This run uses the ASAP7 PDK with modified .lib files. The gates' delay, capacitance and power values were changed, so the results differ from those of the original ASAP7. The other PDK files (.lef, .gds, wire RC) are unchanged.

`config.mk`:
```
export PLATFORM = asap7
export DESIGN_NAME = mem_port_arbiter
export DESIGN_NICKNAME = d
export VERILOG_FILES = /design/src/rtl/mem_arb_pkg.sv /design/src/rtl/mem_arb_pick.sv /design/src/rtl/mem_port_arbiter.sv
export SDC_FILE = /design/constraint.sdc
export NUM_CORES = 1
export LEC_CHECK = 0
export BUFFER_PORTS_ARGS = -buffer_cell BUFx2_ASAP7_75t_R
export CAP_MARGIN = 30
export CORE_UTILIZATION = 30
export CORNER = TC
export DETAILED_ROUTE_END_ITERATION = 10
export GPL_TIMING_DRIVEN = 0
export PLACE_DENSITY = 0.68
export SLEW_MARGIN = 25
export SYNTH_ARGS = -nofsm -noshare
export SYNTH_HDL_FRONTEND = slang
export SYNTH_SLANG_ARGS = --single-unit
export TC_NLDM_LIB_FILES = /design/modified/asap7sc7p5t_AO_RVT_TT_nldm_211120.lib /design/modified/asap7sc7p5t_INVBUF_RVT_TT_nldm_220122.lib /design/modified/asap7sc7p5t_OA_RVT_TT_nldm_211120.lib /design/modified/asap7sc7p5t_SIMPLE_RVT_TT_nldm_211120.lib /design/modified/asap7sc7p5t_SEQ_RVT_TT_nldm_220123.lib
```
`constraint.sdc`:
```
# times in ps, capacitances in fF
create_clock -name clk -period 310 [get_ports clk]
set_input_delay 0 -clock clk [delete_from_list [all_inputs] [get_ports clk]]
set_output_delay 0 -clock clk [all_outputs]
set_load 2 [all_outputs]
```
`src/rtl/mem_arb_pkg.sv`:
```
// Shared types and defaults for the two-requester RAM port arbiter.
package mem_arb_pkg;

  localparam int MEM_DEPTH_DEF  = 8192;
  localparam int STARVE_MAX_DEF = 3;
  localparam int DATA_W         = 64;

  typedef enum logic [1:0] {
    IDLE  = 2'd0,
    ISSUE = 2'd1,
    WAIT  = 2'd2,
    RESP  = 2'd3
  } arb_state_e;

  typedef enum logic {
    REQ_IF = 1'b0,
    REQ_DM = 1'b1
  } req_id_e;

  // Full-width range check so aliased high addresses are never accepted.
  function automatic logic addr_in_range(input logic [DATA_W-1:0] addr,
                                         input logic [DATA_W-1:0] depth);
    return (addr < depth);
  endfunction

endpackage

```
`src/rtl/mem_arb_pick.sv`:
```
// DM-priority grant decision with a bounded starvation counter for IF.
module mem_arb_pick
  import mem_arb_pkg::*;
#(
  parameter int STARVE_MAX = STARVE_MAX_DEF
) (
  input  logic clk,
  input  logic rst_n,
  input  logic if_req,
  input  logic dm_req,
  input  logic idle,
  output logic grant_if,
  output logic grant_dm
);

  logic [3:0] starve_r;
  logic       force_if_s;

  // Grant decision: DM wins unless IF has lost STARVE_MAX times in a row.
  always_comb begin
    force_if_s = (starve_r == 4'(STARVE_MAX));
    grant_dm   = idle & dm_req & ~(if_req & force_if_s);
    grant_if   = idle & if_req & ~grant_dm;
  end

  // Starvation counter: counts DM wins over a waiting IF, cleared by an IF grant.
  always_ff @(posedge clk or negedge rst_n) begin
    if (!rst_n) begin
      starve_r <= 4'd0;
    end else if (grant_if) begin
      starve_r <= 4'd0;
    end else if (grant_dm && if_req && !force_if_s) begin
      starve_r <= starve_r + 4'd1;
    end else begin
      starve_r <= starve_r;
    end
  end

endmodule

```
`src/rtl/mem_port_arbiter.sv`:
```
// Shares one single-port RAM between instruction fetch and the memory stage.
// Optional wait-cycle counters are enabled by defining ARB_PERF_CNT_EN.
module mem_port_arbiter
  import mem_arb_pkg::*;
#(
  parameter int MEM_DEPTH  = MEM_DEPTH_DEF,
  parameter int RAM_AW     = 13,
  parameter int RAM_LAT    = 1,
  parameter int STARVE_MAX = STARVE_MAX_DEF
) (
  input  logic              clk,
  input  logic              rst_n,
  input  logic              if_req,
  input  logic [DATA_W-1:0] if_addr,
  output logic              if_gnt,
  output logic              if_done,
  output logic [DATA_W-1:0] if_rdata,
  output logic              if_err,
  input  logic              dm_req,
  input  logic              dm_we,
  input  logic [DATA_W-1:0] dm_addr,
  input  logic [DATA_W-1:0] dm_wdata,
  output logic              dm_gnt,
  output logic              dm_done,
  output logic [DATA_W-1:0] dm_rdata,
  output logic              dm_err,
  output logic              ram_en,
  output logic              ram_we,
  output logic [RAM_AW-1:0] ram_addr,
  output logic [DATA_W-1:0] ram_wdata,
  input  logic [DATA_W-1:0] ram_rdata,
  output logic              busy
`ifdef ARB_PERF_CNT_EN
  ,
  output logic [31:0]       perf_if_wait,
  output logic [31:0]       perf_dm_wait
`endif
);

  localparam logic [2:0] LAT_LAST = 3'(RAM_LAT - 1);

  arb_state_e        state_r, state_nxt_s;
  req_id_e           id_r;
  logic              we_r, err_r;
  logic [RAM_AW-1:0] addr_r;
  logic [DATA_W-1:0] wdata_r, rdata_r, addr_sel_s;
  logic [2:0]        lat_cnt_r;
  logic              grant_if_s, grant_dm_s, grant_any_s, range_ok_s, idle_s;

  assign idle_s = (state_r == IDLE);
  assign if_gnt = grant_if_s;
  assign dm_gnt = grant_dm_s;

  mem_arb_pick #(.STARVE_MAX(STARVE_MAX)) u_pick (
    .clk      (clk),
    .rst_n    (rst_n),
    .if_req   (if_req),
    .dm_req   (dm_req),
    .idle     (idle_s),
    .grant_if (grant_if_s),
    .grant_dm (grant_dm_s)
  );

  // Command select and range check for the requester being granted.
  always_comb begin
    grant_any_s = grant_if_s | grant_dm_s;
    if (grant_dm_s) begin
      addr_sel_s = dm_addr;
    end else begin
      addr_sel_s = if_addr;
    end
    range_ok_s = addr_in_range(addr_sel_s, 64'(MEM_DEPTH));
  end

  // State register.
  always_ff @(posedge clk or negedge rst_n) begin
    if (!rst_n) begin
      state_r <= IDLE;
    end else begin
      state_r <= state_nxt_s;
    end
  end

  // Next state: out-of-range commands skip the RAM and respond immediately.
  always_comb begin
    state_nxt_s = state_r;
    case (state_r)
      IDLE: begin
        if (grant_any_s) begin
          state_nxt_s = range_ok_s ? ISSUE : RESP;
        end else begin
          state_nxt_s = IDLE;
        end
      end
      ISSUE: state_nxt_s = WAIT;
      WAIT: begin
        if (lat_cnt_r == LAT_LAST) begin
          state_nxt_s = RESP;
        end else begin
          state_nxt_s = WAIT;
        end
      end
      RESP:    state_nxt_s = IDLE;
      default: state_nxt_s = IDLE;
    endcase
  end

  // Latched command, RAM latency counter and captured read data.
  always_ff @(posedge clk or negedge rst_n) begin
    if (!rst_n) begin
      id_r      <= REQ_IF;
      we_r      <= 1'b0;
      err_r     <= 1'b0;
      addr_r    <= '0;
      wdata_r   <= 64'h0;
      rdata_r   <= 64'h0;
      lat_cnt_r <= 3'd0;
    end else begin
      if (idle_s && grant_any_s) begin
        id_r    <= grant_dm_s ? REQ_DM : REQ_IF;
        we_r    <= grant_dm_s & dm_we;
        err_r   <= ~range_ok_s;
        addr_r  <= addr_sel_s[RAM_AW-1:0];
        wdata_r <= grant_dm_s ? dm_wdata : 64'h0;
        rdata_r <= 64'h0;
      end
      if (state_r == ISSUE) begin
        lat_cnt_r <= 3'd0;
      end else if (state_r == WAIT) begin
        lat_cnt_r <= lat_cnt_r + 3'd1;
      end
      if (state_r == WAIT && lat_cnt_r == LAT_LAST) begin
        rdata_r <= we_r ? 64'h0 : ram_rdata;
      end
    end
  end

  // Outputs decoded from registered state and command.
  always_comb begin
    ram_en    = (state_r == ISSUE);
    ram_we    = ram_en & we_r;
    ram_addr  = addr_r;
    ram_wdata = wdata_r;
    if_done   = (state_r == RESP) && (id_r == REQ_IF);
    dm_done   = (state_r == RESP) && (id_r == REQ_DM);
    if_rdata  = if_done ? rdata_r : 64'h0;
    dm_rdata  = dm_done ? rdata_r : 64'h0;
    if_err    = if_done & err_r;
    dm_err    = dm_done & err_r;
    busy      = !idle_s;
  end

`ifdef ARB_PERF_CNT_EN
  // Saturating counts of cycles spent requesting without a grant.
  always_ff @(posedge clk or negedge rst_n) begin
    if (!rst_n) begin
      perf_if_wait <= 32'd0;
      perf_dm_wait <= 32'd0;
    end else begin
      if (if_req && !grant_if_s && perf_if_wait != 32'hFFFF_FFFF) begin
        perf_if_wait <= perf_if_wait + 32'd1;
      end
      if (dm_req && !grant_dm_s && perf_dm_wait != 32'hFFFF_FFFF) begin
        perf_dm_wait <= perf_dm_wait + 32'd1;
      end
    end
  end
`endif

endmodule

```
`asap7_excerpts/config.mk`:
```
# From asap7/config.mk (excerpt)
# A value set with ?= is a default, which the design's own settings replace.
export DONT_USE_CELLS          = *x1p*_ASAP7* *xp*_ASAP7*
export DONT_USE_CELLS          += SDF* ICG*
export PLACE_DENSITY ?= 0.60
export MIN_ROUTING_LAYER       ?= M2
export MIN_CLK_ROUTING_LAYER   ?= M4
export MAX_ROUTING_LAYER       ?= M7
```
`asap7_excerpts/tech.lef`:
```
# From asap7/lef/asap7_tech_1x_201209.lef (excerpt)
LAYER M2
  TYPE ROUTING ;
  DIRECTION HORIZONTAL ;
  WIDTH 0.018 ;
  PITCH 0.045 0.036 ;
END M2
LAYER M3
  TYPE ROUTING ;
  DIRECTION VERTICAL ;
  PITCH 0.036 ;
  WIDTH 0.018 ;
END M3
LAYER M4
  TYPE ROUTING ;
  DIRECTION HORIZONTAL ;
  PITCH 0.048 ;
  WIDTH 0.024 ;
END M4
LAYER M5
  TYPE ROUTING ;
  DIRECTION VERTICAL ;
  PITCH 0.048 ;
  WIDTH 0.024 ;
END M5
LAYER M6
  TYPE ROUTING ;
  DIRECTION HORIZONTAL ;
  PITCH 0.064 ;
  WIDTH 0.032 ;
END M6
LAYER M7
  TYPE ROUTING ;
  DIRECTION VERTICAL ;
  PITCH 0.064 ;
  WIDTH 0.032 ;
  TYPE ROUTING ;
  DIRECTION VERTICAL ;
END M7
# From asap7/lef/asap7sc7p5t_28_R_1x_220121a.lef (excerpt)
SITE asap7sc7p5t
  CLASS CORE ;
  SIZE 0.054 BY 0.270 ;
END asap7sc7p5t
```
`asap7_excerpts/setRC.tcl`:
```
# From asap7/setRC.tcl (excerpt)
# kohm/um and fF/um, for estimates until the routed wires are extracted.
set_layer_rc -layer M2 -resistance 4.62311E-02 -capacitance 1.84542E-01
set_layer_rc -layer M3 -resistance 3.63251E-02 -capacitance 1.53955E-01
set_layer_rc -layer M4 -resistance 2.03083E-02 -capacitance 1.89434E-01
set_layer_rc -layer M5 -resistance 1.93005E-02 -capacitance 1.71593E-01
set_layer_rc -layer M6 -resistance 1.18619E-02 -capacitance 1.76146E-01
set_layer_rc -layer M7 -resistance 1.25311E-02 -capacitance 1.47030E-01
set_wire_rc -signal -resistance 3.23151E-02 -capacitance 1.73323E-01
set_wire_rc -clock -resistance 5.13971E-02 -capacitance 1.44549E-01
```
`asap7_excerpts/modified/cells.lib`:
```
/* modified .lib: these are not the original PDK's values */
/* Excerpt of the modified library that the flow read. Cells: for some kinds of gate, the type with
   the most instances after synthesis of run 1. Some cells of the worst setup path after layout of
   run 1 are included. Delay tables are given for some arcs of that path, cut to the rows and
   columns near its slews and loads. Where several tables fit an arc's edges, the slowest sets its
   delay; tables that set no delay on this path are left out. The other tables are samples, cut to
   their first index points. Units and nominal conditions, the same in each file, are given once.
   Other cells, attributes and tables are omitted. */
/* /design/modified/asap7sc7p5t_AO_RVT_TT_nldm_211120.lib (modified) */
library (asap7sc7p5t_AO_RVT_TT_nldm_211120) {
  delay_model : table_lookup;
  capacitive_load_unit (1,ff);
  leakage_power_unit : "1pW";
  time_unit : "1ps";
  voltage_unit : "1V";
  nom_voltage : 0.7;
  lu_table_template (delay_template_7x7_x1) {
    variable_1 : input_net_transition;
    variable_2 : total_output_net_capacitance;
  }
  power_lut_template (power_template_7x7_x1) {
    variable_1 : input_transition_time;
    variable_2 : total_output_net_capacitance;
  }
  cell (AO22x1_ASAP7_75t_R) {
    area : 0.13122;
    leakage_power () {
      value : 155.738;
    }
    pin (Y) {
      direction : output;
      function : "(A1 * A2) + (B1 * B2)";
      max_capacitance : 46.08;
      internal_power () {
        related_pin : "B2";
        when : "(!A1 * !A2 * B1)";
        rise_power (power_template_7x7_x1) {
          index_1 ("5, 10");
          index_2 ("0.72, 1.44, 2.88");
          values ( \
            "0.165998, 0.172802, 0.17924", \
            "0.161472, 0.167581, 0.174163" \
          );
        }
      }
    }
    pin (A1) {
      direction : input;
      capacitance : 0.429279;
      rise_capacitance : 0.429279;
      fall_capacitance : 0.428646;
    }
    pin (A2) {
      direction : input;
      capacitance : 0.469862;
      rise_capacitance : 0.464898;
      fall_capacitance : 0.469862;
    }
    pin (B1) {
      direction : input;
      capacitance : 0.456472;
      rise_capacitance : 0.456472;
      fall_capacitance : 0.450327;
    }
    pin (B2) {
      direction : input;
      capacitance : 0.486958;
      rise_capacitance : 0.486958;
      fall_capacitance : 0.486725;
    }
  }
  cell (AO31x2_ASAP7_75t_R) {
    area : 0.23328;
    pin (Y) {
      direction : output;
      function : "(A1 * A2 * A3) + (B)";
      max_capacitance : 92.16;
      timing () {
        related_pin : "A2";
        timing_sense : positive_unate;
        timing_type : combinational;
        cell_rise (delay_template_7x7_x1) {
          index_1 ("20, 40");
          index_2 ("1.44, 2.88, 5.76");
          values ( \
            "22.3348, 25.6637, 31.4597", \
            "25.9521, 29.3557, 35.225" \
          );
        }
      }
    }
    pin (A1) {
      direction : input;
      capacitance : 1.27369;
      rise_capacitance : 1.2598;
      fall_capacitance : 1.27369;
    }
    pin (A2) {
      direction : input;
      capacitance : 1.18558;
      rise_capacitance : 1.18558;
      fall_capacitance : 1.18334;
    }
    pin (A3) {
      direction : input;
      capacitance : 1.17375;
      rise_capacitance : 1.17375;
      fall_capacitance : 1.17048;
    }
    pin (B) {
      direction : input;
      capacitance : 1.04854;
      rise_capacitance : 1.04854;
      fall_capacitance : 1.04713;
    }
  }
}
/* /design/modified/asap7sc7p5t_INVBUF_RVT_TT_nldm_220122.lib (modified) */
library (asap7sc7p5t_INVBUF_RVT_TT_nldm_211120) {
  lu_table_template (delay_template_7x7_x1) {
    variable_1 : input_net_transition;
    variable_2 : total_output_net_capacitance;
  }
  cell (BUFx2_ASAP7_75t_R) {
    area : 0.0729;
    leakage_power () {
      value : 180.082;
    }
    pin (Y) {
      direction : output;
      function : "A";
      max_capacitance : 92.16;
      timing () {
        related_pin : "A";
        timing_sense : positive_unate;
        timing_type : combinational;
        cell_fall (delay_template_7x7_x1) {
          index_1 ("10, 20");
          index_2 ("1.44, 2.88");
          values ( \
            "20.7589, 23.9214", \
            "24.5493, 27.6237" \
          );
        }
      }
    }
    pin (A) {
      direction : input;
      capacitance : 0.438109;
      rise_capacitance : 0.438109;
      fall_capacitance : 0.438069;
    }
  }
  cell (INVx1_ASAP7_75t_R) {
    area : 0.04374;
    leakage_power () {
      value : 128.92;
    }
    pin (Y) {
      direction : output;
      function : "!A";
      max_capacitance : 46.08;
      timing () {
        related_pin : "A";
        timing_sense : negative_unate;
        timing_type : combinational;
        cell_rise (delay_template_7x7_x1) {
          index_1 ("5, 10, 20");
          index_2 ("0.72, 1.44");
          values ( \
            "6.00922, 8.56189", \
            "7.56844, 10.1058", \
            "10.0861, 13.2837" \
          );
        }
      }
    }
    pin (A) {
      direction : input;
      capacitance : 0.737714;
      rise_capacitance : 0.737714;
      fall_capacitance : 0.73738;
    }
  }
}
/* /design/modified/asap7sc7p5t_OA_RVT_TT_nldm_211120.lib (modified) */
library (asap7sc7p5t_OA_RVT_TT_nldm_211120) {
  lu_table_template (delay_template_7x7_x1) {
    variable_1 : input_net_transition;
    variable_2 : total_output_net_capacitance;
  }
  cell (OA211x2_ASAP7_75t_R) {
    area : 0.11664;
    leakage_power () {
      value : 373.933;
    }
    pin (Y) {
      direction : output;
      function : "(A1 * B * C) + (A2 * B * C)";
      max_capacitance : 92.16;
      timing () {
        related_pin : "C";
        timing_sense : positive_unate;
        timing_type : combinational;
        when : "(A1 * A2 * B)";
        cell_fall (delay_template_7x7_x1) {
          index_1 ("10, 20, 40");
          index_2 ("1.44, 2.88");
          values ( \
            "32.8507, 36.3174", \
            "35.7884, 39.2514", \
            "42.3079, 45.7658" \
          );
        }
      }
    }
    pin (A1) {
      direction : input;
      capacitance : 0.390474;
      rise_capacitance : 0.386498;
      fall_capacitance : 0.390474;
    }
    pin (A2) {
      direction : input;
      capacitance : 0.413526;
      rise_capacitance : 0.413321;
      fall_capacitance : 0.413526;
    }
    pin (B) {
      direction : input;
      capacitance : 0.31505;
      rise_capacitance : 0.31505;
      fall_capacitance : 0.310039;
    }
    pin (C) {
      direction : input;
      capacitance : 0.323563;
      rise_capacitance : 0.323563;
      fall_capacitance : 0.316685;
    }
  }
}
/* /design/modified/asap7sc7p5t_SIMPLE_RVT_TT_nldm_211120.lib (modified) */
library (asap7sc7p5t_SIMPLE_RVT_TT_nldm_211120) {
  lu_table_template (delay_template_7x7_x1) {
    variable_1 : input_net_transition;
    variable_2 : total_output_net_capacitance;
  }
  power_lut_template (power_template_7x7_x1) {
    variable_1 : input_transition_time;
    variable_2 : total_output_net_capacitance;
  }
  cell (AND3x1_ASAP7_75t_R) {
    area : 0.08748;
    leakage_power () {
      value : 126.958;
    }
    pin (Y) {
      direction : output;
      function : "(A * B * C)";
      max_capacitance : 46.08;
      timing () {
        related_pin : "A";
        timing_sense : positive_unate;
        timing_type : combinational;
        cell_rise (delay_template_7x7_x1) {
          index_1 ("5, 10");
          index_2 ("0.72, 1.44, 2.88");
          values ( \
            "31.1025, 36.4736, 45.659", \
            "32.9426, 38.3808, 47.4607" \
          );
        }
      }
    }
    pin (A) {
      direction : input;
      capacitance : 0.636935;
      rise_capacitance : 0.63623;
      fall_capacitance : 0.636935;
    }
    pin (B) {
      direction : input;
      capacitance : 0.597256;
      rise_capacitance : 0.597256;
      fall_capacitance : 0.584389;
    }
    pin (C) {
      direction : input;
      capacitance : 0.596473;
      rise_capacitance : 0.596473;
      fall_capacitance : 0.582419;
    }
  }
  cell (NAND2x1_ASAP7_75t_R) {
    area : 0.08748;
    leakage_power () {
      value : 187.033;
    }
    pin (Y) {
      direction : output;
      function : "(!A) + (!B)";
      max_capacitance : 46.08;
      timing () {
        related_pin : "B";
        timing_sense : negative_unate;
        timing_type : combinational;
        cell_fall (delay_template_7x7_x1) {
          index_1 ("10, 20, 40");
          index_2 ("0.72, 1.44");
          values ( \
            "8.63235, 10.891", \
            "10.8287, 13.8953", \
            "13.6779, 17.9132" \
          );
        }
      }
    }
    pin (A) {
      direction : input;
      capacitance : 0.901067;
      rise_capacitance : 0.901067;
      fall_capacitance : 0.868114;
    }
    pin (B) {
      direction : input;
      capacitance : 0.901201;
      rise_capacitance : 0.899847;
      fall_capacitance : 0.901201;
    }
  }
  cell (NOR2x1_ASAP7_75t_R) {
    area : 0.08748;
    leakage_power () {
      value : 127.197;
    }
    pin (Y) {
      direction : output;
      function : "(!A * !B)";
      max_capacitance : 46.08;
      timing () {
        related_pin : "B";
        timing_sense : negative_unate;
        timing_type : combinational;
        cell_rise (delay_template_7x7_x1) {
          index_1 ("10, 20, 40");
          index_2 ("1.44, 2.88, 5.76");
          values ( \
            "15.2753, 22.0469, 35.5294", \
            "18.9902, 25.9476, 39.476", \
            "24.4967, 33.4327, 47.3368" \
          );
        }
      }
      internal_power () {
        related_pin : "B";
        rise_power (power_template_7x7_x1) {
          index_1 ("5, 10, 20");
          index_2 ("0.72, 1.44");
          values ( \
            "0.262293, 0.267434", \
            "0.253977, 0.261887", \
            "0.248268, 0.252482" \
          );
        }
      }
    }
    pin (A) {
      direction : input;
      capacitance : 1.15156;
      rise_capacitance : 1.1083;
      fall_capacitance : 1.15156;
    }
    pin (B) {
      direction : input;
      capacitance : 1.16976;
      rise_capacitance : 1.16976;
      fall_capacitance : 1.16692;
    }
  }
  cell (OR4x1_ASAP7_75t_R) {
    area : 0.10206;
    leakage_power () {
      value : 111.034;
    }
    pin (Y) {
      direction : output;
      function : "(A) + (B) + (C) + (D)";
      max_capacitance : 46.08;
      timing () {
        related_pin : "A";
        timing_sense : positive_unate;
        timing_type : combinational;
        cell_rise (delay_template_7x7_x1) {
          index_1 ("5, 10");
          index_2 ("0.72, 1.44, 2.88");
          values ( \
            "12.0119, 14.7404, 19.9228", \
            "13.5203, 16.2359, 21.4232" \
          );
        }
      }
    }
    pin (A) {
      direction : input;
      capacitance : 0.608098;
      rise_capacitance : 0.608098;
      fall_capacitance : 0.604348;
    }
    pin (B) {
      direction : input;
      capacitance : 0.562892;
      rise_capacitance : 0.551895;
      fall_capacitance : 0.562892;
    }
    pin (C) {
      direction : input;
      capacitance : 0.558733;
      rise_capacitance : 0.54777;
      fall_capacitance : 0.558733;
    }
    pin (D) {
      direction : input;
      capacitance : 0.578577;
      rise_capacitance : 0.565888;
      fall_capacitance : 0.578577;
    }
  }
  cell (TIEHIx1_ASAP7_75t_R) {
    area : 0.04374;
    leakage_power () {
      value : 1.64845;
    }
    pin (H) {
      direction : output;
      function : "1";
    }
  }
  cell (XNOR2x2_ASAP7_75t_R) {
    area : 0.16038;
    leakage_power () {
      value : 442.324;
    }
    pin (Y) {
      direction : output;
      function : "(A * B) + (!A * !B)";
      max_capacitance : 92.16;
      timing () {
        related_pin : "A";
        timing_sense : positive_unate;
        timing_type : combinational;
        when : "B";
        cell_rise (delay_template_7x7_x1) {
          index_1 ("5, 10, 20");
          index_2 ("1.44, 2.88, 5.76");
          values ( \
            "19.2159, 22.4589, 28.0281", \
            "20.2291, 23.4716, 29.0419", \
            "22.2018, 25.4336, 30.9832" \
          );
        }
      }
    }
    pin (A) {
      direction : input;
      capacitance : 0.972655;
      rise_capacitance : 0.968393;
      fall_capacitance : 0.972655;
    }
    pin (B) {
      direction : input;
      capacitance : 0.940348;
      rise_capacitance : 0.940348;
      fall_capacitance : 0.83577;
    }
  }
}
/* /design/modified/asap7sc7p5t_SEQ_RVT_TT_nldm_220123.lib (modified) */
library (asap7sc7p5t_SEQ_RVT_TT_nldm_220123) {
  lu_table_template (delay_template_7x7) {
    variable_1 : input_net_transition;
    variable_2 : total_output_net_capacitance;
  }
  power_lut_template (passive_power_template_7x1) {
    variable_1 : input_transition_time;
  }
  cell (DFFASRHQNx1_ASAP7_75t_R) {
    area : 0.37908;
    leakage_power () {
      value : 375.122;
    }
    pin (QN) {
      direction : output;
      function : "IQN";
      max_capacitance : 46.08;
      timing () {
        related_pin : "CLK";
        timing_sense : non_unate;
        timing_type : rising_edge;
        cell_fall (delay_template_7x7) {
          index_1 ("10, 20");
          index_2 ("0.72, 1.44");
          values ( \
            "43.7625, 48.4849", \
            "46.482, 51.2057" \
          );
        }
      }
    }
    pin (CLK) {
      direction : input;
      capacitance : 0.41198;
      rise_capacitance : 0.41198;
      fall_capacitance : 0.410375;
      internal_power () {
        when : "(!D * !RESETN * !SETN * !QN)";
        rise_power (passive_power_template_7x1) {
          index_1 ("5, 10");
          values ( \
            "0.267014, 0.264108" \
          );
        }
      }
    }
    pin (D) {
      direction : input;
      capacitance : 0.499894;
      rise_capacitance : 0.499894;
      fall_capacitance : 0.497292;
    }
    pin (RESETN) {
      direction : input;
      capacitance : 0.658413;
      rise_capacitance : 0.658413;
      fall_capacitance : 0.656218;
    }
    pin (SETN) {
      direction : input;
      capacitance : 0.960711;
      rise_capacitance : 0.958744;
      fall_capacitance : 0.960711;
    }
    ff (IQN,IQNN) {
      clear : "!SETN";
      clocked_on : "CLK";
      next_state : "!D";
      preset : "!RESETN";
    }
  }
}
```
The following results are with the modified .lib, not the original.
## The excerpt's cells in the synthesized netlist of run 1

Instances and area:

| library cell | count | area of all instances (µm²) |
|---|---|---|
| INVx1 | 170 | 7.436 |
| DFFASRHQNx1 | 153 | 57.999 |
| NOR2x1 | 133 | 11.635 |
| AO22x1 | 66 | 8.661 |
| BUFx2 | 39 | 2.843 |
| OR4x1 | 17 | 1.735 |
| OA211x2 | 14 | 1.633 |
| NAND2x1 | 14 | 1.225 |
| AND3x1 | 5 | 0.437 |
| AO31x2 | 1 | 0.233 |
| XNOR2x2 | 1 | 0.160 |
| TIEHIx1 | 1 | 0.044 |
| other types (18) | 144 | 16.359 |
| total | 758 | 110.400 |

## Slew, load and delay along the final worst setup path of run 1

Loads are pin plus wire capacitance. Wire resistance can move a delay away from a plain table lookup.

| launch | value |
|---|---|
| path kind | register to register |
| clock arrival at the launching flip-flop | 81.6 ps |

Arcs:

| library cell | timing arc | edges | input wire delay (ps) | slew at the input (ps) | load (fF) | arc delay (ps) | output arrival (ps) |
|---|---|---|---|---|---|---|---|
| DFFASRHQNx1 | CLK -> QN | rise -> fall | 0.0 | 17.8 | 0.83 | 46.6 | 128.1 |
| BUFx3 | A -> Y | fall -> fall | 0.1 | 17.7 | 4.81 | 26.3 | 154.6 |
| NOR2x1 | B -> Y | fall -> rise | 0.8 | 17.1 | 2.45 | 22.7 | 178.1 |
| AO31x2 | A2 -> Y | rise -> rise | 0.1 | 35.2 | 2.14 | 26.7 | 204.8 |
| BUFx6f | A -> Y | rise -> rise | 0.2 | 15.2 | 15.82 | 27.1 | 232.1 |
| BUFx3 | A -> Y | rise -> rise | 2.0 | 31.2 | 8.92 | 34.8 | 268.9 |
| NAND2x1 | B -> Y | rise -> fall | 0.8 | 33.0 | 1.06 | 14.5 | 284.1 |
| OA211x2 | C -> Y | fall -> fall | 0.2 | 16.5 | 0.72 | 33.0 | 317.3 |
| BUFx2 | A -> Y | fall -> fall | 0.1 | 11.0 | 1.62 | 21.5 | 338.8 |
| AOI21x1 | B -> Y | fall -> rise | 0.2 | 10.6 | 0.68 | 10.7 | 349.7 |
| BUFx2 | A -> Y | rise -> rise | 0.1 | 18.8 | 0.81 | 20.9 | 370.7 |

| end of the path | value |
|---|---|
| data arrival time | 370.8 ps |
| data required time | 375.6 ps |
| setup slack | 4.7 ps |

The following results are with the modified .lib, not the original.
==> flow_summary_export.csv, run 1 <==
group,metric,value,unit
clock_tree,cts_buffer_depth,2,
worst_setup_path,end_kind,"register",
drt,viasPerCell,6.11,
drt,wl_m2,1440,µm
power,total_leakage_power,232,nW
logic_synthesis,synth-xor-area-share,0.145,%
drt,dr_wl_m3,2180,µm
drt,routed_wl,4470,µm
clock_tree,worstSkewPairLatency,82,ps
drt,drtIter0Drc,185,
clock_tree,clockRootBuffer,"BUFx4",
floorplanning,io-pin-count,475,
cells_and_area,final_common_cell,"BUFx2",
logic_synthesis,syn-instance-count,758,
cells_and_area,design_area,209,µm²
outcome,status,"complete, no violations",
drt,vias,13300,
sta,timing.setup.tns,0,ps
cells_and_area,final_cell_mix,"BUFx2, INVx1, DFFASRHQNx1, TIEHIx1, NOR2x1",
power,ir_worst_vdd,0.00482,V
drt,detail_route.wl_per_cell,2.06,µm
logic_synthesis,synth-compound-area-share,19.2,%
cells_and_area,final_layout_size_suffix_gt1_share,59.6,%
logic_synthesis,ys_seq_area_share,52.5,%
place,routabilityCongestion,0.596,
global_routing,grt_pass1_wl,5940,µm
logic_synthesis,synth_comb_area_leader,"compound AO/OA/AOI/OAI gates",
run,maxCapViolations,0,
global_routing,grt_max_degree,64,
clock_tree,cts_tree,"built",
worst_setup_path,crit_arrival,371,ps
cells_and_area,syn_to_final_growth,89.0,%
logic_synthesis,yosysWarnings,1,
clock_tree,clock_sinks,153,
sta,slew_violations,0,
floorplanning,core_area,361,µm²
place,place_area,156,µm²
cells_and_area,finalNetCount,2283,
clock_tree,clkTransAtPathRegs,19,ps
logic_synthesis,ys.flop_type,"DFFASRHQNx1",
logic_synthesis,netlist_area,110,µm²
sta,fin_skew,5.84,ps
floorplanning,die_area,449,µm²
logic_synthesis,synthArstFlopShare,100,%
place,place_hpwl,2860,µm
sta,slew_headroom,48.4,%
min_path,hold_path.class,"input port to register",
logic_synthesis,synth_fa_ha_area_share,0,%
worst_setup_path,cp_cell_sequence,"BUFx3 -> NOR2x1 -> AO31x2 -> BUFx6f -> BUFx3 -> NAND2x1 -> OA211x2 -> BUFx2 -> AOI21x1 -> BUFx2",
sta,tightest_slew,165,ps
sta,fin_crit,305,ps
worst_setup_path,critPathMaxFanout,19,
global_routing,grt.total_usage,10.3,%
sta,max_freq,3.28,GHz
worst_setup_path,cp.required,376,ps
logic_synthesis,yosys.area_share.simple,16.6,%
sta,finalCritPeriodShare,98.5,%
floorplanning,die_w,21.2,µm
sta,setup_viol,0,
logic_synthesis,syn_avg_cell_area,0.146,µm²
worst_setup_path,critPathSlowestCell,"DFFASRHQNx1",
global_routing,grt_pass1_vias,11400,
cells_and_area,antennaDiodeCount,0,
clock_tree,cts_made_buffers,17,
drt,drtAntennaViolNets,0,
drt,drt_first_pass_iters,4,
power,power_density,17500,mW/mm²
floorplanning,die_h,21.2,µm
floorplanning,num_rows,70,
drt,dr_wl_m4,592,µm
floorplanning,start_util,30.6,%
global_routing,overflow,0,
place,io_buffers,474,
drt,drc,0,
worst_setup_path,startpoint_type,"register",
sta,hold_viol,0,
clock_tree,htree_num_levels,4,
worst_setup_path,path_class,"register to register",
worst_setup_path,max_stage_delay,47,ps
logic_synthesis,synth_cell_types,30,
logic_synthesis,synth-seq-cells,153,
[power by group]
group	internal, mW	leakage (nW)	switching (mW)
registers	0.881	32.2	0.197
logic	1.16	191	0.904
clock network	0.279	9.05	0.218
[cells in the mapped netlist, drive strengths merged, types with 3 or more instances]
master	instances	area [µm²]
INV	170	7.44
DFFASRHQN	153	58.0
NOR2	133	11.6
AO22	66	8.66
AO32	65	7.58
BUF	60	5.29
OR4	17	1.74
NAND2	14	1.22
OA211	14	1.63
AOI21	13	1.52
AO21	12	1.05
OR5	12	1.40
AND3	5	0.437
OR3	5	0.437
AND2	4	0.408
OR2	3	0.262
[sequential cells by signal, summed over array words and instances, names as in the netlist]
signal           count
u_pick.starve_r      4
ram_addr            13
err_r                1
lat_cnt_r            3
id_r                 1
ram_wdata           64
we_r                 1
state_r              2
rdata_r             64
[worst max-delay path, delay by kind of cell, from the launching register on]
family | cells | cell delay [ps]
buf+inv | 5 | 131
compound gates | 3 | 70
flops | 1 | 47
simple gates | 2 | 37
[worst paths after layout]
check	from	to	slack, ps	cells after the start
hold reg to reg	ram_addr[6]	ram_addr[6]	48	1
max in group asynchronous	rst_n	rdata_r[48]	167	6
setup / recovery	u_pick.starve_r[0]	ram_addr[10]	5	10
setup reg to reg	u_pick.starve_r[0]	ram_addr[10]	5	10
hold / removal	dm_wdata[48]	ram_wdata[48]	9	6
min in group asynchronous	rst_n	ram_wdata[16]	14	5
[per-stage QoR]
| stage | cells | hold slack [ps] | power, mW | utilization (%) | setup slack [ps] |
|---|---|---|---|---|---|
| finish | 2174 | 9.00 | 3.64 | 57.7 | 4.73 |
| detailed placement | 1526 | 8.26 | 2.60 | 43.3 | 41.0 |
| global placement | 1524 | 25.5 | 2.59 | 43.1 | 38.0 |
| CTS | 1876 | -59.3 | 3.45 | 51.5 | 0.113 |
| floorplan | 910 | -17.1 | 2.13 | - | 65.8 |
| global route | 2174 | 3.72 | 3.76 | 57.7 | -2.49 |
[cell families (layout without fill, tap and decap cells)]
family	Yosys count	in the layout
AO/OA/AOI/OAI	175	175
flip-flops	153	153
AND/OR/NAND/NOR	198	198
buffers and inverters	230	1354
other	1	153
XOR/XNOR	1	1
[routing by layer]
metal  up-vias  share of wire (%)  global-route usage, %
M7           -                  0                      0
M6           0                  0                      0
M5           0                5.9                   3.81
M4         294                 13                   5.05
M3        1243                 49                   19.8
M2        6831                 32                   22.3
M1        4906                  -                      -
[layout make-up]
type                    instances  area (µm²)
fillers                      1597         153
repair buffers               1097        81.5
flip-flops and latches        153        58.0
multi-input cells             374        39.7
inverters                     170        7.44
plain buffers                  56        6.71
tie cells                     153        6.69
well taps                     140        4.08
clock buffers                  21        3.75
clock inverters                10       0.714
[repair_timing]
action                                  4_1_cts  5_1_grt
endpoints found under the hold margin       301      148
pin swaps                                     0        0
setup buffers                                 6        1
hold buffers                                313      295
resized for setup                            33       19
endpoints found under the setup margin      108       86
gates cloned                                  3        3
Note: power is estimated with default switching activity, not from simulation.
==> inputs of run 2 (changes only) <==
- ABC_AREA: not set -> 1
- PLACE_DENSITY: 0.68 -> 0.66
The following results are with the modified .lib, not the original.
==> flow_summary_export.csv, run 2 <==
group,metric,value,unit
worst_setup_path,crit_arrival,305,ps
sta,finalCritPeriodShare,98.3,%
floorplanning,die_w,22.5,µm
logic_synthesis,synth.top_cell.area_share,46.0,%
run,maxCapViolations,0,
power,total_leakage_power,297,nW
logic_synthesis,synth_cell_types,28,
sta,slew_violations,0,
cells_and_area,multiInputGateArea,50.6,µm²
clock_tree,cts_made_buffers,17,
cells_and_area,ff_latch_area,58.0,µm²
logic_synthesis,yosys.area_share.simple,21.8,%
logic_synthesis,ys.flop_type,"DFFASRHQNx1",
sta,rsz0062_at_grt,"yes",
floorplanning,die_area,506,µm²
global_routing,grt_pass1_wl,6420,µm
sta,max_freq,3.28,GHz
drt,drtIter0Drc,209,
min_path,hold_path.class,"input port to register",
worst_setup_path,end_kind,"output pin",
global_routing,grt.total_usage,9.83,%
global_routing,overflow,0,
drt,detail_route.wl_per_cell,1.97,µm
logic_synthesis,syn-instance-count,994,
sta,fin_ws,5.36,ps
cells_and_area,fillers,1893,
cells_and_area,final_common_cell,"BUFx2",
worst_setup_path,path_class,"register to output pin",
power,power.total,3.68,mW
logic_synthesis,synth-xor-area-share,0.127,%
floorplanning,core_area,414,µm²
worst_setup_path,critPathMaxFanout,7,
logic_synthesis,synthArstFlopShare,100,%
place,routabilityCongestion,0.588,
logic_synthesis,synth_fa_ha_area_share,0,%
sta,fin_skew,5.58,ps
global_routing,grt_max_degree,58,
cells_and_area,antennaDiodeCount,0,
power,seq_power_share,26.3,%
sta,hold_viol,0,
place,io_buffers,474,
clock_tree,clock_sinks,153,
drt,vias,14600,
floorplanning,die_h,22.5,µm
place,place_hpwl,3040,µm
cells_and_area,syn_to_final_growth,83.4,%
cells_and_area,final_cell_mix,"BUFx2, INVx1, NAND2x1, DFFASRHQNx1, TIEHIx1",
worst_setup_path,cp.required,310,ps
min_path,min_from,"dm_addr[15]",
clock_tree,cts_buffer_depth,2,
global_routing,grt_pass1_vias,12700,
cells_and_area,final_layout_size_suffix_gt1_share,56.4,%
power,p_sw,1.40,mW
logic_synthesis,ys_seq_area_share,46.0,%
worst_setup_path,r2r-start,"state_r[0]",
floorplanning,num_rows,75,
logic_synthesis,synth.most_common_cell,"INVx1",
place,pre_cts_ws,27.6,ps
drt,viasPerCell,5.92,
clock_tree,worstSkewPairLatency,84,ps
logic_synthesis,synth_area_leaders,"DFFASRHQNx1, NAND2x1, INVx1, OAI22x1, AO32x1",
logic_synthesis,netlist_area,126,µm²
clock_tree,cts_tree,"built",
clock_tree,htree_num_levels,4,
outcome,status,"complete, no violations",
sta,hold_slack,1.29,ps
logic_synthesis,yosysWarnings,1,
power,power_density,15900,mW/mm²
logic_synthesis,yosys.area.top_type,"DFFASRHQNx1",
place,placed_cells,1772,
drt,routed_wl,4880,µm
cells_and_area,finalNetCount,2569,
floorplanning,io-pin-count,475,
cells_and_area,final_cells,2471,
logic_synthesis,synth_comb_area_leader,"simple AND/OR/NAND/NOR gates",
power,internal-power,2.29,mW
worst_setup_path,startpoint,"state_r[0]",
logic_synthesis,yosys-top-cells-count,"INVx1, NAND2x1, DFFASRHQNx1",
power,p_clk_share,13.8,%
drt,drc,0,
clock_tree,clkTransAtPathRegs,16,ps
floorplanning,start_util,30.4,%
logic_synthesis,syn_avg_cell_area,0.127,µm²
sta,setup_viol,0,
sta,tightest_slew,204,ps
sta,fin_crit,305,ps
drt,drt_first_pass_iters,4,
power,swShare,38.0,%
logic_synthesis,synth-seq-cells,153,
drt,drtAntennaViolNets,0,
power,p_comb_share,59.9,%
worst_setup_path,startpoint_type,"register",
sta,slew_headroom,36.1,%
logic_synthesis,synth-compound-area-share,16.9,%
clock_tree,clockRootBuffer,"BUFx4",
power,ir_worst_vdd,0.00529,V
-- run 2: cell types whose count changed after synthesis, moves of 16 or more --
cell,change
INVx2,+16
AO22x1,-66
NOR2x1,-94
OAI22x1,+77
NAND2x1,+199
INVx1,+121
-- run 2: what timing repair did --
action                                  in CTS  in global routing
hold buffers                               364                270
hold endpoints to repair                   297                110
gates cloned                                 0                  6
pin swaps                                    0                  3
setup buffers                                8                 19
resized for setup                           25                123
endpoints found under the setup margin     108                101
-- run 2: power by group through the flow --
stage	combinational, mW	clock (mW)	sequential, mW
5_1_grt	2.29	0.532	0.979
2_1_floorplan	1.15	0	0.959
4_1_cts	1.90	0.515	0.960
3_5_place_dp	1.55	0	0.976
6_report	2.21	0.508	0.968
3_3_place_gp	1.54	0	0.972
-- run 2: worst max-delay path, cell delays in order (launching register included) --
cell and delay, ps:
DFFASRHQNx1 56, INVx2 14, AND3x1 35, BUFx3 26
BUFx12f 24, BUFx6f 22, NAND2x1 10, INVx1 8
BUFx2 21
-- run 2: layer usage --
layer	share of wire [%]	vias to the layer above	wire length, µm	global-route usage (%)
M3	50	1369	2430	19.5
M6	0	0	0	0
M5	4.9	2	238	3.43
M7	0	-	0	0
M1	-	5518	-	-
M2	31	7457	1490	20.4
M4	15	270	715	4.99
-- run 2: stage by stage --
stage	area, µm²	util (%)	setup TNS [ps]
global route	231	55.8	-427
floorplan	133	-	0
global placement	172	41.4	0
CTS	205	49.5	0
finish	231	55.8	0
detailed placement	172	41.6	0
-- run 2: final cells by class --
cell class | instances | area share [%]
Timing Repair Buffer | 1143 | 37.1
Sequential cell | 153 | 25.1
Multi-Input combinational cell | 470 | 21.9
Inverter | 308 | 5.95
Buffer | 62 | 3.19
Tie cell | 153 | 2.89
Tap cell | 150 | 1.89
Clock buffer | 19 | 1.56
Clock inverter | 13 | 0.429
-- run 2: final timing paths --
kind / depth (start not counted) / endpoint / slack (ps)
worst max-delay path: 8 / dm_rdata[25] / 5
worst min-delay path: 7 / err_r / 1
worst max register to register: 12 / ram_addr[4] / 14
worst min register to register: 2 / lat_cnt_r[2] / 57
max in group asynchronous: 5 / rdata_r[42] / 170
min in group asynchronous: 4 / ram_wdata[4] / 9
-- run 2: cells by family after synthesis --
family | Yosys count
compound gates | 168
flops | 153
other cells | 1
simple gates | 301
xor+xnor | 1
buf+inv | 370
==> inputs of run 3 (changes only) <==
==> constraint.sdc (replaced) <==
# times in ps, capacitances in fF
create_clock -name clk -period 310 [get_ports clk]
set_input_delay 62 -clock clk [delete_from_list [all_inputs] [get_ports clk]]
set_output_delay 62 -clock clk [all_outputs]
set_load 2 [all_outputs]
The following results are with the modified .lib, not the original.
==> flow_summary_export.csv, run 3 (synthesis results as in run 2) <==
group,metric,value,unit
sta,fin_crit,364,ps
cells_and_area,multiInputGateArea,55.5,µm²
worst_setup_path,crit_arrival,302,ps
place,io_buffers,474,
sta,max_freq,2.74,GHz
floorplanning,start_util,30.4,%
floorplanning,die_w,22.5,µm
cells_and_area,ff_latch_area,58.0,µm²
global_routing,grt_pass1_wl,6250,µm
place,routabilityCongestion,0.588,
drt,routed_wl,4210,µm
min_path,hold_path.class,"input port to register",
worst_setup_path,rrSetupSlack,12,ps
cells_and_area,antennaDiodeCount,0,
worst_setup_path,r2r-start,"state_r[1]",
clock_tree,clock_sinks,153,
outcome,status,"finished, violations left",
worst_setup_path,critPathSlowestCell,"DFFASRHQNx1",
worst_setup_path,cp_cell_sequence,"INVx2 -> AND3x1 -> BUFx6f -> BUFx12f -> BUFx12f -> NAND2x2 -> INVx1 -> BUFx3",
global_routing,grt.total_usage,9.63,%
cells_and_area,fillers,1966,
floorplanning,num_rows,75,
power,total_leakage_power,278,nW
worst_setup_path,end_kind,"output pin",
sta,fin_ws,-54.4,ps
worst_setup_path,worstRegToRegCells,12,
cells_and_area,finalNetCount,2075,
min_path,min_from,"dm_wdata[61]",
clock_tree,cts_made_buffers,17,
power,ir_worst_vdd,0.00713,V
cells_and_area,final_cells,1977,
floorplanning,die_area,506,µm²
sta,finalCritPeriodShare,118,%
clock_tree,worstSkewPairLatency,84,ps
clock_tree,clockRootBuffer,"BUFx4",
sta,setup_viol,134,
worst_setup_path,path_class,"register to output pin",
clock_tree,htree_num_levels,4,
worst_setup_path,max_stage_delay,56,ps
floorplanning,core_area,414,µm²
outcome,violations,"negative setup slack",
worst_setup_path,cp.required,248,ps
cells_and_area,design_area,205,µm²
place,place_hpwl,3040,µm
drt,viasPerCell,6.15,
min_path,hold_depth,3,
drt,vias,12200,
clock_tree,cts_tree,"built",
clock_tree,clkTransAtPathRegs,16,ps
worst_setup_path,r2r-end,"u_pick.starve_r[0]",
sta,slew_violations,0,
cells_and_area,final_cell_mix,"BUFx2, INVx1, DFFASRHQNx1, TIEHIx1, BUFx3",
floorplanning,die_h,22.5,µm
place,place_area,172,µm²
clock_tree,cts_buffer_depth,2,
worst_setup_path,cp_common_cell,"BUFx12f",
power,power_density,16800,mW/mm²
sta,hold_viol,0,
sta,tightest_slew,154,ps
drt,drc,0,
min_path,worstHoldEndpoint,"ram_wdata[61]",
global_routing,grt_pass1_vias,12000,
floorplanning,io-pin-count,475,
worst_setup_path,startpoint_type,"register",
drt,detail_route.wl_per_cell,2.13,µm
global_routing,grt_max_degree,58,
cells_and_area,final_common_cell,"BUFx2",
global_routing,overflow,0,
cells_and_area,syn_to_final_growth,62.4,%
sta,slew_headroom,51.8,%
worst_setup_path,critPathMaxFanout,6,
drt,drt_first_pass_iters,4,
place,placed_cells,1772,
drt,drtIter0Drc,176,
sta,hold_slack,15.0,ps
drt,drtAntennaViolNets,0,
sta,rsz0062_at_grt,"yes",
sta,fin_skew,5.99,ps
cells_and_area,final_layout_size_suffix_gt1_share,49.1,%
run,maxCapViolations,0,
-- run 3: cell count changes in the layout (fill, tap and decap cells not counted), sizes merged --
cell  before  now
BUF     1224  730
-- run 3: how the worst max path moves through the flow --
stage                     from            to  slack, ps
detailed placement  state_r[1]  dm_rdata[22]        -18
CTS                 state_r[0]  dm_rdata[23]        -55
finish              state_r[1]  dm_rdata[26]        -54
global route        state_r[1]  dm_rdata[26]        -70
global placement         rst_n   rdata_r[39]        -32
floorplan           state_r[1]  dm_rdata[14]         23
-- run 3: power by group --
part	internal, mW	switching [mW]
Combinational	0.959	1.01
Sequential	0.832	0.126
Clock	0.276	0.228
-- run 3: worst max-delay path: cells and delay by family, from the launching register on --
family / cells / cell delay [ps]
flops: 1 / 56
simple gates: 2 / 47
buf+inv: 6 / 112
-- run 3: final cells by class --
cell class                      instances  area share, %
Sequential cell                       153           28.3
Multi-Input combinational cell        470           27.1
Clock buffer                           19           1.76
Buffer                                 60           3.94
Inverter                              308           6.74
Clock inverter                         13          0.484
Timing Repair Buffer                  651           26.3
Tap cell                              150           2.14
Tie cell                              153           3.27
-- run 3: through the flow --
stage	setup slack, ps	power (mW)	util (%)	TNS (ps)
after floorplan	22.9	2.11	-	0
after global placement	-32.5	2.51	41.4	-3236
after detailed placement	-17.9	2.53	41.6	-588
after CTS	-54.8	3.33	47.9	-5522
after global routing	-69.6	3.56	49.4	-8315
final	-54.4	3.43	49.4	-6117
-- run 3: metal layers --
layer	wire length [µm]	global-route usage (%)	vias to the layer above	share of wire (%)
M1	-	-	4529	-
M2	1430	20.5	6371	34
M3	1990	18.9	999	47
M4	559	4.78	261	13
M5	224	3.21	2	5.3
M6	0	0	0	0
M7	0	0	-	0
-- run 3: timing repair --
item / CTS / global route
endpoints found under the hold margin: 170 / 2
setup buffers: 25 / 8
cloned: 11 / 3
pin swaps: 3 / 9
gates resized for setup: 241 / 119
hold buffers: 130 / 1
endpoints found under the setup margin: 134 / 192
